[src/rtl/systolic_job_scheduler.sv]
// Shares one systolic controller between the instruction decoder (port 0) and
// the host/debug path (port 1): round-robin grant, start/config drive, watchdog.
module systolic_job_scheduler #(
  parameter int unsigned TIMEOUT_CYCLES = 1023
) (
  input  logic        clk,
  input  logic        rst_n,
  input  logic [1:0]  req_valid,
  output logic [1:0]  req_ready,
  input  logic [18:0] req0_desc,
  input  logic [18:0] req1_desc,
  output logic [1:0]  resp_done,
  output logic [1:0]  resp_err,
  output logic        sys_start,
  output logic [1:0]  sys_mode,
  output logic [7:0]  sys_rows,
  output logic [7:0]  sys_acc_addr,
  output logic        sys_acc_clear,
  input  logic        sys_busy,
  input  logic        sys_done,
  output logic        sched_busy,
  output logic        grant_id,
  output logic [15:0] job_count
);

  localparam int unsigned WDOG_W = 16;
  localparam int unsigned CNT_W  = 16;

  typedef struct packed {
    logic [1:0] mode;
    logic [7:0] rows;
    logic [7:0] acc_addr;
    logic       acc_clear;
  } desc_t;

  typedef enum logic [2:0] {
    S_IDLE,
    S_ISSUE,
    S_WAIT_BUSY,
    S_RUN,
    S_RESP
  } state_t;

  state_t            state;
  state_t            next_state;
  desc_t             win_desc;
  logic              win_id;
  logic              grant_ok;
  logic              timeout_hit;
  logic              rr_last;
  logic [WDOG_W-1:0] wdog_cnt;

  logic              start_d;
  logic              clear_d;
  logic              sched_busy_d;
  logic [1:0]        done_d;
  logic [1:0]        err_d;

  // Round-robin pick: on a tie the requester not served last wins
  always_comb begin
    win_id = req_valid[1];
    if (req_valid == 2'b11) begin
      win_id = ~rr_last;
    end
    win_desc  = win_id ? desc_t'(req1_desc) : desc_t'(req0_desc);
    grant_ok  = rst_n && (state == S_IDLE) && !sys_busy && (req_valid != 2'b00);
    req_ready = {grant_ok && win_id, grant_ok && !win_id};
  end

  // A done arriving on the timeout cycle still counts as success
  assign timeout_hit = (wdog_cnt == WDOG_W'(TIMEOUT_CYCLES)) && !sys_done;

  // State register
  always_ff @(posedge clk) begin
    if (!rst_n) begin
      state <= S_IDLE;
    end else begin
      state <= next_state;
    end
  end

  // Next-state logic
  always_comb begin
    next_state = state;
    case (state)
      S_IDLE: begin
        if (grant_ok) begin
          next_state = S_ISSUE;
        end
      end
      S_ISSUE: begin
        next_state = S_WAIT_BUSY;
      end
      S_WAIT_BUSY: begin
        if (sys_done || timeout_hit) begin
          next_state = S_RESP;
        end else if (sys_busy) begin
          next_state = S_RUN;
        end
      end
      S_RUN: begin
        if (sys_done || timeout_hit) begin
          next_state = S_RESP;
        end
      end
      S_RESP: begin
        next_state = S_IDLE;
      end
      default: begin
        next_state = S_IDLE;
      end
    endcase
  end

  // Output logic: next values of the registered outputs
  always_comb begin
    start_d      = 1'b0;
    clear_d      = 1'b0;
    done_d       = 2'b00;
    err_d        = 2'b00;
    sched_busy_d = (next_state != S_IDLE);
    if (state == S_IDLE && grant_ok) begin
      start_d = 1'b1;
      clear_d = win_desc.acc_clear;
    end
    if (next_state == S_RESP) begin
      if (sys_done) begin
        done_d = grant_id ? 2'b10 : 2'b01;
      end else begin
        err_d  = grant_id ? 2'b10 : 2'b01;
      end
    end
  end

  // Registered outputs, latched descriptor, watchdog and fairness state
  always_ff @(posedge clk) begin
    if (!rst_n) begin
      sys_start     <= 1'b0;
      sys_acc_clear <= 1'b0;
      sys_mode      <= 2'b00;
      sys_rows      <= 8'h00;
      sys_acc_addr  <= 8'h00;
      resp_done     <= 2'b00;
      resp_err      <= 2'b00;
      sched_busy    <= 1'b0;
      grant_id      <= 1'b0;
      job_count     <= '0;
      wdog_cnt      <= '0;
      rr_last       <= 1'b1;
    end else begin
      sys_start     <= start_d;
      sys_acc_clear <= clear_d;
      resp_done     <= done_d;
      resp_err      <= err_d;
      sched_busy    <= sched_busy_d;
      if (state == S_IDLE && grant_ok) begin
        sys_mode     <= win_desc.mode;
        sys_rows     <= win_desc.rows;
        sys_acc_addr <= win_desc.acc_addr;
        grant_id     <= win_id;
      end
      if (state == S_ISSUE) begin
        wdog_cnt <= '0;
      end else if (state == S_WAIT_BUSY || state == S_RUN) begin
        wdog_cnt <= wdog_cnt + WDOG_W'(1);
      end
      if (next_state == S_RESP && sys_done) begin
        job_count <= job_count + CNT_W'(1);
      end
      if (state == S_RESP) begin
        rr_last <= grant_id;
      end
    end
  end

  // Handshake and response encodings never carry more than one bit
  a_ready_onehot: assert property (@(posedge clk) disable iff (!rst_n) $onehot0(req_ready));
  a_resp_onehot:  assert property (@(posedge clk) disable iff (!rst_n) $onehot0({resp_done, resp_err}));

endmodule

[config.mk]
export PLATFORM = ihp-sg13g2
export DESIGN_NAME = systolic_job_scheduler
export DESIGN_NICKNAME = d
export VERILOG_FILES = /design/src/rtl/systolic_job_scheduler.sv
export SDC_FILE = /design/constraint.sdc
export NUM_CORES = 1
export LEC_CHECK = 0
export BUFFER_PORTS_ARGS = -buffer_cell sg13g2_buf_4
export CAP_MARGIN = 15
export CELL_PAD_IN_SITES_DETAIL_PLACEMENT = 2
export CELL_PAD_IN_SITES_GLOBAL_PLACEMENT = 2
export CORE_ASPECT_RATIO = 0.9
export CORE_MARGIN = 24
export CORE_UTILIZATION = 39
export CTS_BUF_LIST = sg13g2_buf_8
export CTS_CLUSTER_DIAMETER = 30
export DETAILED_ROUTE_END_ITERATION = 7
export PLACE_DENSITY_LB_ADDON = 0.08
export SLEW_MARGIN = 5
export SYNTH_ARGS = -nofsm -noshare
export SYNTH_HDL_FRONTEND = slang
export SYNTH_SLANG_ARGS = --single-unit
[constraint.sdc]
create_clock -name clk -period 1.9 [get_ports clk]
set_input_delay 0.38 -clock clk [delete_from_list [all_inputs] [get_ports clk]]
set_output_delay 0.38 -clock clk [all_outputs]
set_load 0.02 [all_outputs]
==> reports/results.ini, run 1 <==
[status]
status = complete, but fails checks
violations = max-fanout violations

[setup_path]
path_max_fanout = 7
cpMaxStageDelayCell = or4_1
path_delay_family = simple AND/OR/NAND/NOR gates
rr_worst_depth = 7
reg2reg_slack_ps = 410
path_buf_inv = 3
cp.arrival_ps = 1120
path_cells = buf_4 > nand2b_1 > or4_1 > inv_4 > and2_1 > buf_4
cpPeakStageDelay_ps = 310
endpoint = req_ready[0]
cp-start-kind = input port
critPathCaptureType = output port
r2r_end = sys_acc_addr[7]$_SDFFE_PN0P_
required_ps = 1520
cp.depth = 6
crit_type = in2out
cpMostUsedCell = buf_4
startpoint = rst_n
r2r_start = state[2]$_SDFF_PN0_

[sta]
fanout_violations = 1
fin_skew_ps = 7.454
setup_viol = 0
finalHoldViolCount = 0
worstMarginPinSlew_ps = 285.1
grt_setup_unrepaired = no
fin_tns_setup_ps = 0
timing.hold.ws_ps = 333.8
slew_headroom_pct = 88.63
min_period_ps = 1499
maxSlewViolCount = 0
fin_crit_sh_pct = 78.87
fmax_mhz = 667.3
setup_ws_ps = 401.5

[floorplan]
fp.dieArea_mm2 = 0.02983
coreArea_mm2 = 0.01486
fp.dieH_um = 166.3
n_tap_cell = 0
start_util_pct = 40.79
ioPinCount = 88
die_w_um = 179.4
floorplan.rows = 30

[cts]
clock_sinks = 62
cts-resized-gates = 0
cts_tree = built
htree_levels = 4
clkSlewWorstSetupHoldPaths_ps = 30
clockBufferDepth = 2
holdBufCountCts = 0
clkLatencyLatePin_ps = 230
numCtsBuffers = 17
root_buffer = buf_8
post-cts-setup-buffers = 0

[route]
detail_route.wl_per_cell_um = 26.80
drt_pass1_iterations = 4
vias_per_cell = 5.338
first_iter_violations = 178
antenna_left = 0
drc = 0
vias = 2888
wirelength_um = 14500

[global_routing]
grt_pass1_vias = 3255
grt_pass1_wl_um = 22550
grtUsageTotal_pct = 6.750
gr-total-overflow = 0
antenna_found_initial = 0
grt_max_degree = 17

[synth]
synth_area_leaders = dfrbpq_1 (50%), nand3_1 (4.8%), a21oi_1 (4.3%), nand3b_1 (4.2%), nor2_1 (4.2%)
ys_ff_latch = 62
yosys_warnings = 1
synth_cells = 371
yosys.cell_types.count = 30
syn_area_per_cell_um2 = 16.34
synth_top_area_cell = dfrbpq_1
synth_ff_type = dfrbpq_1
yosysSeqAreaShare_pct = 50.10
synth_top_area_share_pct = 50.10
synth_area_mm2 = 0.006062

[placement]
dp_hpwl_um = 11500
place_ws_ps = 195.1
port_buffers = 87
place.gp.congestion = 0.5126
dpl_cell_area_mm2 = 0.007718

[final_layout]
fin_area_mm2 = 0.008130
nFillCells = 923
drive_gt1_share_pct = 19.59
area_delta_synth_final_pct = 34.12
diodes = 0
finish.utilization_pct = 54.71
fin_nets = 585

[power]
irDropWorstVdd_v = 0.004418
sw_frac_of_total_pct = 16.96
pwr_density_cell_mw_per_mm2 = 384.5
switching_power_uw = 530.2
p_comb_share_pct = 8.6
intPower_mw = 2.595
pwr-share-clk_pct = 32.8
leakage_nw = 460.9
power_frac_seq_pct = 58.5

[worst_hold_path]
hold_class = reg2reg
holdPathStages = 2

[job]
cap_violations = 0

[per-layer routing]
layer	vias up	global-route usage [%]	wire, um
Metal5	-	0	16
Metal4	2	0	74
Metal3	16	9.755	5777
Metal2	1282	18.05	8632
Metal1	1588	-	-
[flip-flops by register name, summed over array words and instances, names as in the netlist]
name,flops
state,3
sys_acc_addr,8
resp_err,2
grant_id,1
sys_acc_clear,1
sys_rows,8
rr_last,1
resp_done,2
wdog_cnt,16
sys_start,1
sched_busy,1
sys_mode,2
job_count,16
[tightest hold or removal path, stage by stage (launching register included)]
cell and delay (ps):
dfrbpq_1 180, xnor2_1 90, nor2_1 30
[Yosys cell counts (6+ instances only)]
cell type,count
a21oi_1,29
buf_1,13
nor2_1,35
nand3_1,32
o21ai_1,12
nor3_1,6
xor2_1,9
nor4_1,8
inv_1,28
nand2_1,16
dfrbpq_1,62
and3_1,18
and2_1,6
or3_1,7
nand2b_1,21
xnor2_1,11
nand4_1,9
nand3b_1,20
[placed cells by master, fill, tap and decap left out, drive strengths merged]
cell,n
tiehi,62
a21o,2
nand3b,20
xor2,9
dfrbpq,62
nor2b,2
or2,3
a21oi,30
nand3,32
mux2,4
nand4,9
and2,6
and3,18
inv,31
nand2,16
buf,129
nor4,8
nor2,35
o21ai,12
and4,2
or4,4
xnor2,11
or3,7
nor3,6
nand2b,21
[cell type report]
type                       instances  area (um^2)  share of cell area (%)
sequential                        62         3037                   37.36
clock buffer                      17        401.0                   4.932
timing repair buffer             112         1444                   17.76
multi-input combinational        257         2624                   32.27
clock inverter                     2        10.89                  0.1339
inverter                          29        163.3                   2.008
tie                               62        450.0                   5.534
[power by group through the flow]
stage          Clock, mW  Combinational, mW  Sequential, mW
6_report            1.03              0.270            1.83
5_1_grt             1.10              0.299            1.83
4_1_cts             1.05              0.272            1.83
3_5_place_dp           0              0.268            1.84
3_3_place_gp           0              0.260            1.84
2_1_floorplan          0              0.129            1.86
[worst min path at each step]
stage / endpoint / slack, ps / startpoint
5_1_grt: resp_err[0]$_SDFF_PP0_ / 340 / sys_done
3_3_place_gp: wdog_cnt[14]$_SDFFE_PP0P_ / 310 / wdog_cnt[14]$_SDFFE_PP0P_
6_report: wdog_cnt[9]$_SDFFE_PP0P_ / 330 / wdog_cnt[9]$_SDFFE_PP0P_
4_1_cts: wdog_cnt[13]$_SDFFE_PP0P_ / 340 / wdog_cnt[13]$_SDFFE_PP0P_
3_5_place_dp: wdog_cnt[13]$_SDFFE_PP0P_ / 330 / wdog_cnt[13]$_SDFFE_PP0P_
2_1_floorplan: wdog_cnt[14]$_SDFFE_PP0P_ / 300 / wdog_cnt[14]$_SDFFE_PP0P_
[stage by stage]
stage / cells / power, mW
CTS: 541 / 3.147
global route: 541 / 3.232
detailed placement: 522 / 2.112
floorplan: 432 / 1.986
global placement: 522 / 2.103
finish: 541 / 3.126
[cell families (layout without fill, tap and decap cells)]
| logic type | count (synthesis) | count (layout) | synth area share, % |
|---|---|---|---|
| other cells | 1 | 62 | 0.1197 |
| simple gates | 189 | 189 | 30.50 |
| mux | 4 | 4 | 1.197 |
| flops | 62 | 62 | 50.10 |
| buf+inv | 51 | 160 | 6.495 |
| compound gates | 44 | 44 | 6.794 |
| xor+xnor | 20 | 20 | 4.789 |
Power figures use the tool's default switching activity.
==> run 2: changes to the inputs <==
--- a/config.mk
+++ b/config.mk
@@ -11,7 +11,7 @@
 export CELL_PAD_IN_SITES_GLOBAL_PLACEMENT = 2
 export CORE_ASPECT_RATIO = 0.9
 export CORE_MARGIN = 24
-export CORE_UTILIZATION = 39
+export CORE_UTILIZATION = 36
 export CTS_BUF_LIST = sg13g2_buf_8
 export CTS_CLUSTER_DIAMETER = 30
 export DETAILED_ROUTE_END_ITERATION = 7
==> constraint.sdc (replaced) <==
create_clock -name clk -period 1.4 [get_ports clk]
set_input_delay 0.28 -clock clk [delete_from_list [all_inputs] [get_ports clk]]
set_output_delay 0.28 -clock clk [all_outputs]
set_load 0.02 [all_outputs]
==> run 2 against run 1 <==
- the run still ends with max-fanout violations unresolved
- power up 36%
- sequential share of layout area down 0.69 points
- setup slack worse by 350 ps
- non-clock buffer count up 14
- core utilization down 2.8 points
- largest power group unchanged
- die area up 6.0%
==> reports/results.ini, run 2 (synthesized netlist as in run 1, its figures left out) <==
[status]
status = complete, but fails checks
violations = max-fanout violations

[floorplan]
start_util_pct = 37.95
fp.dieH_um = 171.1
fp.dieArea_mm2 = 0.03162
floorplan.rows = 31
n_tap_cell = 0
coreArea_mm2 = 0.01597
ioPinCount = 88
die_w_um = 184.8

[placement]
place_ws_ps = 52.68
port_buffers = 87
place.gp.congestion = 0.5383
place_inst = 528
dp_hpwl_um = 11530

[setup_path]
rr_worst_depth = 6
crit_type = reg2out
path_delay_family = simple AND/OR/NAND/NOR gates
critPathCaptureType = output port
path_max_fanout = 3
r2r_start = state[1]$_SDFF_PN0_
r2r_end = job_count[10]$_SDFFE_PN0P_
cp-start-kind = flip-flop
path_buf_inv = 2
cpPeakStageDelay_ps = 280
reg2reg_slack_ps = 120
required_ps = 1120
cpMaxStageDelayCell = or4_1
cpMostUsedCell = buf_8
cp.arrival_ps = 1070
path_cells = or2_1 > or4_1 > buf_8 > nor2_2 > buf_8

[route]
wirelength_um = 14810
drc = 0
first_iter_violations = 118
drt-metal2-wl_um = 8703
dr_wl_metal4_um = 88
detail_route.wl_per_cell_um = 26.69
vias = 2951
drt_pass1_iterations = 4
vias_per_cell = 5.317
wl_metal3_um = 6022
antenna_left = 0

[cts]
clock_sinks = 62
clkLatencyLatePin_ps = 220
holdBufCountCts = 0
root_buffer = buf_8
clkSlewWorstSetupHoldPaths_ps = 30
numCtsBuffers = 17
clockBufferDepth = 2
htree_levels = 4
cts_tree = built

[job]
cap_violations = 0

[worst_hold_path]
holdPathEnd = sys_acc_clear$_SDFF_PN0_
hold_class = in2reg
min_from = req0_desc[0]
holdPathStages = 3

[sta]
worstMarginPinSlew_ps = 285.1
fin_crit_sh_pct = 96.38
fin_skew_ps = 3.092
grt_setup_unrepaired = yes
fanout_violations = 1
maxSlewViolCount = 0
setup_ws_ps = 50.73
fmax_mhz = 741.1
setup_viol = 0
min_period_ps = 1349
finalHoldViolCount = 0
slew_headroom_pct = 88.63

[final_layout]
multi_input_area_mm2 = 0.002627
layout_common_cells = buf_4 (87), tiehi (62), dfrbpq_1 (60)
seqCellArea_mm2 = 0.003041
final_common_cell = buf_4
fin_nets = 599
layout.cells.non_filler = 555
nFillCells = 1036
finish.utilization_pct = 51.92
diodes = 0
reg_top3 = job_count (16), wdog_cnt (16)
drive_gt1_share_pct = 20.72
area_delta_synth_final_pct = 36.82

[power]
power_mw = 4.255
pwr_density_cell_mw_per_mm2 = 513.0
leakage_nw = 516.4
irDropWorstVdd_v = 0.007789

[global_routing]
grt_pass1_vias = 3343
grt_pass1_wl_um = 23040
grtUsageTotal_pct = 6.412
gr-total-overflow = 0
antenna_found_initial = 0
grt_max_degree = 17

run 2: cell count changes in the layout (fill, tap and decap cells not counted), sizes merged:
| cell | delta |
|---|---|
| buf | +14 |
run 2: worst max path at each step:
| stage | from | end | slack (ps) | cells after the start |
|---|---|---|---|---|
| 2_1_floorplan | rst_n | req_ready[1] | 180 | 6 |
| 3_3_place_gp | rst_n | sys_rows[7]$_SDFFE_PN0P_ | 90 | 7 |
| 3_5_place_dp | rst_n | grant_id$_SDFFE_PN0P_ | 50 | 7 |
| 4_1_cts | state[0]$_SDFF_PN0_ | req_ready[0] | 20 | 5 |
| 5_1_grt | state[1]$_SDFF_PN0_ | req_ready[0] | -20 | 5 |
| 6_report | state[1]$_SDFF_PN0_ | req_ready[1] | 50 | 5 |
run 2: cell type report:
| cell class | instances | area share, % |
|---|---|---|
| clock buffers | 17 | 4.835 |
| multi-input cells | 257 | 31.68 |
| inverters | 29 | 1.969 |
| clock inverters | 2 | 0.1313 |
| repair buffers | 126 | 19.30 |
| tie cells | 62 | 5.426 |
| flip-flops and latches | 62 | 36.67 |
run 2: worst reg2reg max path, stage by stage (launching register included):
cell and delay, ps:
dfrbpq_2 190, buf_1 160, nand2b_1 160, or4_1 250, buf_1 150, or3_1 170, a21oi_1 80
run 2: through the flow:
| step | TNS [ps] | cell area [um^2] | hold slack, ps |
|---|---|---|---|
| 6_report | 0 | 8294 | 237.9 |
| 5_1_grt | -27.98 | 8294 | 232.6 |
| 4_1_cts | 0 | 8225 | 223.9 |
| 3_5_place_dp | 0 | 7789 | 321.0 |
| 3_3_place_gp | 0 | 7789 | 317.3 |
| 2_1_floorplan | 0 | 6505 | 296.2 |
run 2: power by group:
group / internal [mW] / switching, mW
sequential: 2.46 / 0.0196
combinational: 0.193 / 0.197
clock: 0.885 / 0.499
total: 3.54 / 0.715
run 2: layer usage:
layer   up-vias  GRT usage, %  share of wire [%]
Metal2     1317         16.74                 59
Metal4        0             0               0.59
Metal1     1613             -                  -
Metal3       21         9.731                 41
Metal5        -             0                  0
run 2: repair_timing:
action / 4_1_cts / 5_1_grt
gates resized for setup: 1 / 5
pin swaps: 1 / 3
setup buffers: 3 / 5
endpoints found under the setup margin: 2 / 4
==> run 3: changes to the inputs <==
--- a/config.mk
+++ b/config.mk
@@ -7,11 +7,9 @@
 export LEC_CHECK = 0
 export BUFFER_PORTS_ARGS = -buffer_cell sg13g2_buf_4
 export CAP_MARGIN = 15
-export CELL_PAD_IN_SITES_DETAIL_PLACEMENT = 2
-export CELL_PAD_IN_SITES_GLOBAL_PLACEMENT = 2
 export CORE_ASPECT_RATIO = 0.9
 export CORE_MARGIN = 24
-export CORE_UTILIZATION = 36
+export CORE_UTILIZATION = 55
 export CTS_BUF_LIST = sg13g2_buf_8
 export CTS_CLUSTER_DIAMETER = 30
 export DETAILED_ROUTE_END_ITERATION = 7
==> run 3 against run 2 <==
- the flow still finishes with violations (max-fanout violations)
- largest power group unchanged
- critical endpoint is now req_ready[0]
- register-to-register slack better by 70 ps
- largest cell class unchanged
- maximum frequency up 2.1%
- sequential share of layout area up 0.14 points
- first-iteration DRC count up 64%
==> reports/results.ini, run 3 (synthesized netlist as in run 1, its figures left out) <==
[status]
status = complete, but fails checks
violations = max-fanout violations

[cts]
root_buffer = buf_8
cts_tree = built
numCtsBuffers = 17
clockBufferDepth = 2
cts-resized-gates = 0
clkLatencyLatePin_ps = 220
clkSlewWorstSetupHoldPaths_ps = 30
htree_levels = 4
clock_sinks = 62

[setup_path]
path_delay_family = simple AND/OR/NAND/NOR gates
path_buf_inv = 2
reg2reg_slack_ps = 190
r2r_start = state[1]$_SDFF_PN0_
r2r_end = sys_rows[4]$_SDFFE_PN0P_
path_max_fanout = 5
cp.depth = 5
cpPeakStageDelay_ps = 270
cp.arrival_ps = 1040
cp-start-kind = flip-flop
cpMaxStageDelayCell = or4_1
path_cells = or2_1 > or4_1 > inv_4 > and2_1 > buf_4
crit_type = reg2out
critPathCaptureType = output port
rr_worst_depth = 7
startpoint = state[1]$_SDFF_PN0_
required_ps = 1120

[final_layout]
area_delta_synth_final_pct = 36.13
reg_top3 = job_count (16), wdog_cnt (16)
layout.cells.non_filler = 554
diodes = 0
layout_common_cells = buf_4 (88), dfrbpq_1 (62), tiehi (62)
drive_gt1_share_pct = 19.86
final_common_cell = buf_4
fin_area_mm2 = 0.008252
fin_nets = 598

[route]
first_iter_violations = 193
antenna_left = 0
detail_route.wl_per_cell_um = 22.05
vias_per_cell = 5.350
drc = 0
drt_pass1_iterations = 4
wirelength_um = 12220
vias = 2964

[worst_hold_path]
holdPathStages = 2
holdPathEnd = resp_err[0]$_SDFF_PP0_
min_from = sys_done
hold_class = in2reg

[placement]
port_buffers = 87
place_inst = 530
place.gp.congestion = 0.5200
dp_hpwl_um = 9769
dpl_cell_area_mm2 = 0.007804

[floorplan]
fp.dieH_um = 147.6
coreArea_mm2 = 0.01043
die_w_um = 158.7
fp.dieArea_mm2 = 0.02342
n_tap_cell = 0
ioPinCount = 88
floorplan.rows = 25
start_util_pct = 58.10

[global_routing]
antenna_found_initial = 0
grt_pass1_vias = 2982
grt_pass1_wl_um = 19120
grt_max_degree = 17
grtUsageTotal_pct = 7.119
gr-total-overflow = 0

[sta]
fin_crit_sh_pct = 94.35
fanout_violations = 1
fmax_mhz = 757.1
slew_headroom_pct = 88.89
finalHoldViolCount = 0
fin_skew_ps = 3.840
setup_viol = 0
worstMarginPinSlew_ps = 278.6
fin_tns_setup_ps = 0
min_period_ps = 1321
timing.hold.ws_ps = 232.9
maxSlewViolCount = 0

[power]
pwr_density_cell_mw_per_mm2 = 511.6
irDropWorstVdd_v = 0.007254
leakage_nw = 194.7

[job]
cap_violations = 0

run 3: changes by cell type in the layout (fill, tap and decap cells not counted), sizes merged:
cell  before  now
buf      143  142
run 3: layout make-up:
| class | count | area [um^2] |
|---|---|---|
| flip-flops and latches | 62 | 3037 |
| multi-input cells | 257 | 2624 |
| fillers | 442 | 2181 |
| repair buffers | 125 | 1566 |
| tie cells | 62 | 450.0 |
| clock buffers | 17 | 401.0 |
| inverters | 29 | 163.3 |
| clock inverters | 2 | 10.89 |
run 3: where the power goes:
part	switching (mW)	internal [mW]	total [mW]
clock	0.487	0.884	1.37
sequential	0.0199	2.46	2.48
combinational	0.182	0.188	0.369
total	0.689	3.53	4.22
run 3: worst register-to-register path: cells and delay by family (launching register included):
kind / cells / stage delay, ps
buf+inv: 3 / 270
simple gates: 4 / 630
flops: 1 / 200
run 3: metrics by stage:
stage          setup WS, ps  power (mW)  util, %
2_1_floorplan         179.6       2.695        -
3_3_place_gp          124.2       2.855    74.80
3_5_place_dp          73.43       2.863    74.80
4_1_cts               2.386       4.240    78.75
5_1_grt              -7.139       4.350    79.10
6_report              79.11       4.221    79.10
run 3: repair_timing:
action	CTS	global route
setup buffers	0	5
endpoints found under the setup margin	0	2
hold buffers	0	0
run 3: how the worst max path moves through the flow:
stage | end | slack [ps]
final | req_ready[0] | 80
after global routing | req_ready[0] | -7
after CTS | req_ready[0] | 2
after detailed placement | sys_acc_addr[5]$_SDFFE_PN0P_ | 70
after global placement | sys_rows[7]$_SDFFE_PN0P_ | 120
after floorplan | req_ready[1] | 180
run 3: routing by layer:
layer   global-route usage (%)  wire, um  up-vias
Metal1                       -         -     1612
Metal2                   18.72      6906     1307
Metal3                   10.75      5101       43
Metal4                       0       193        2
Metal5                       0        15        -
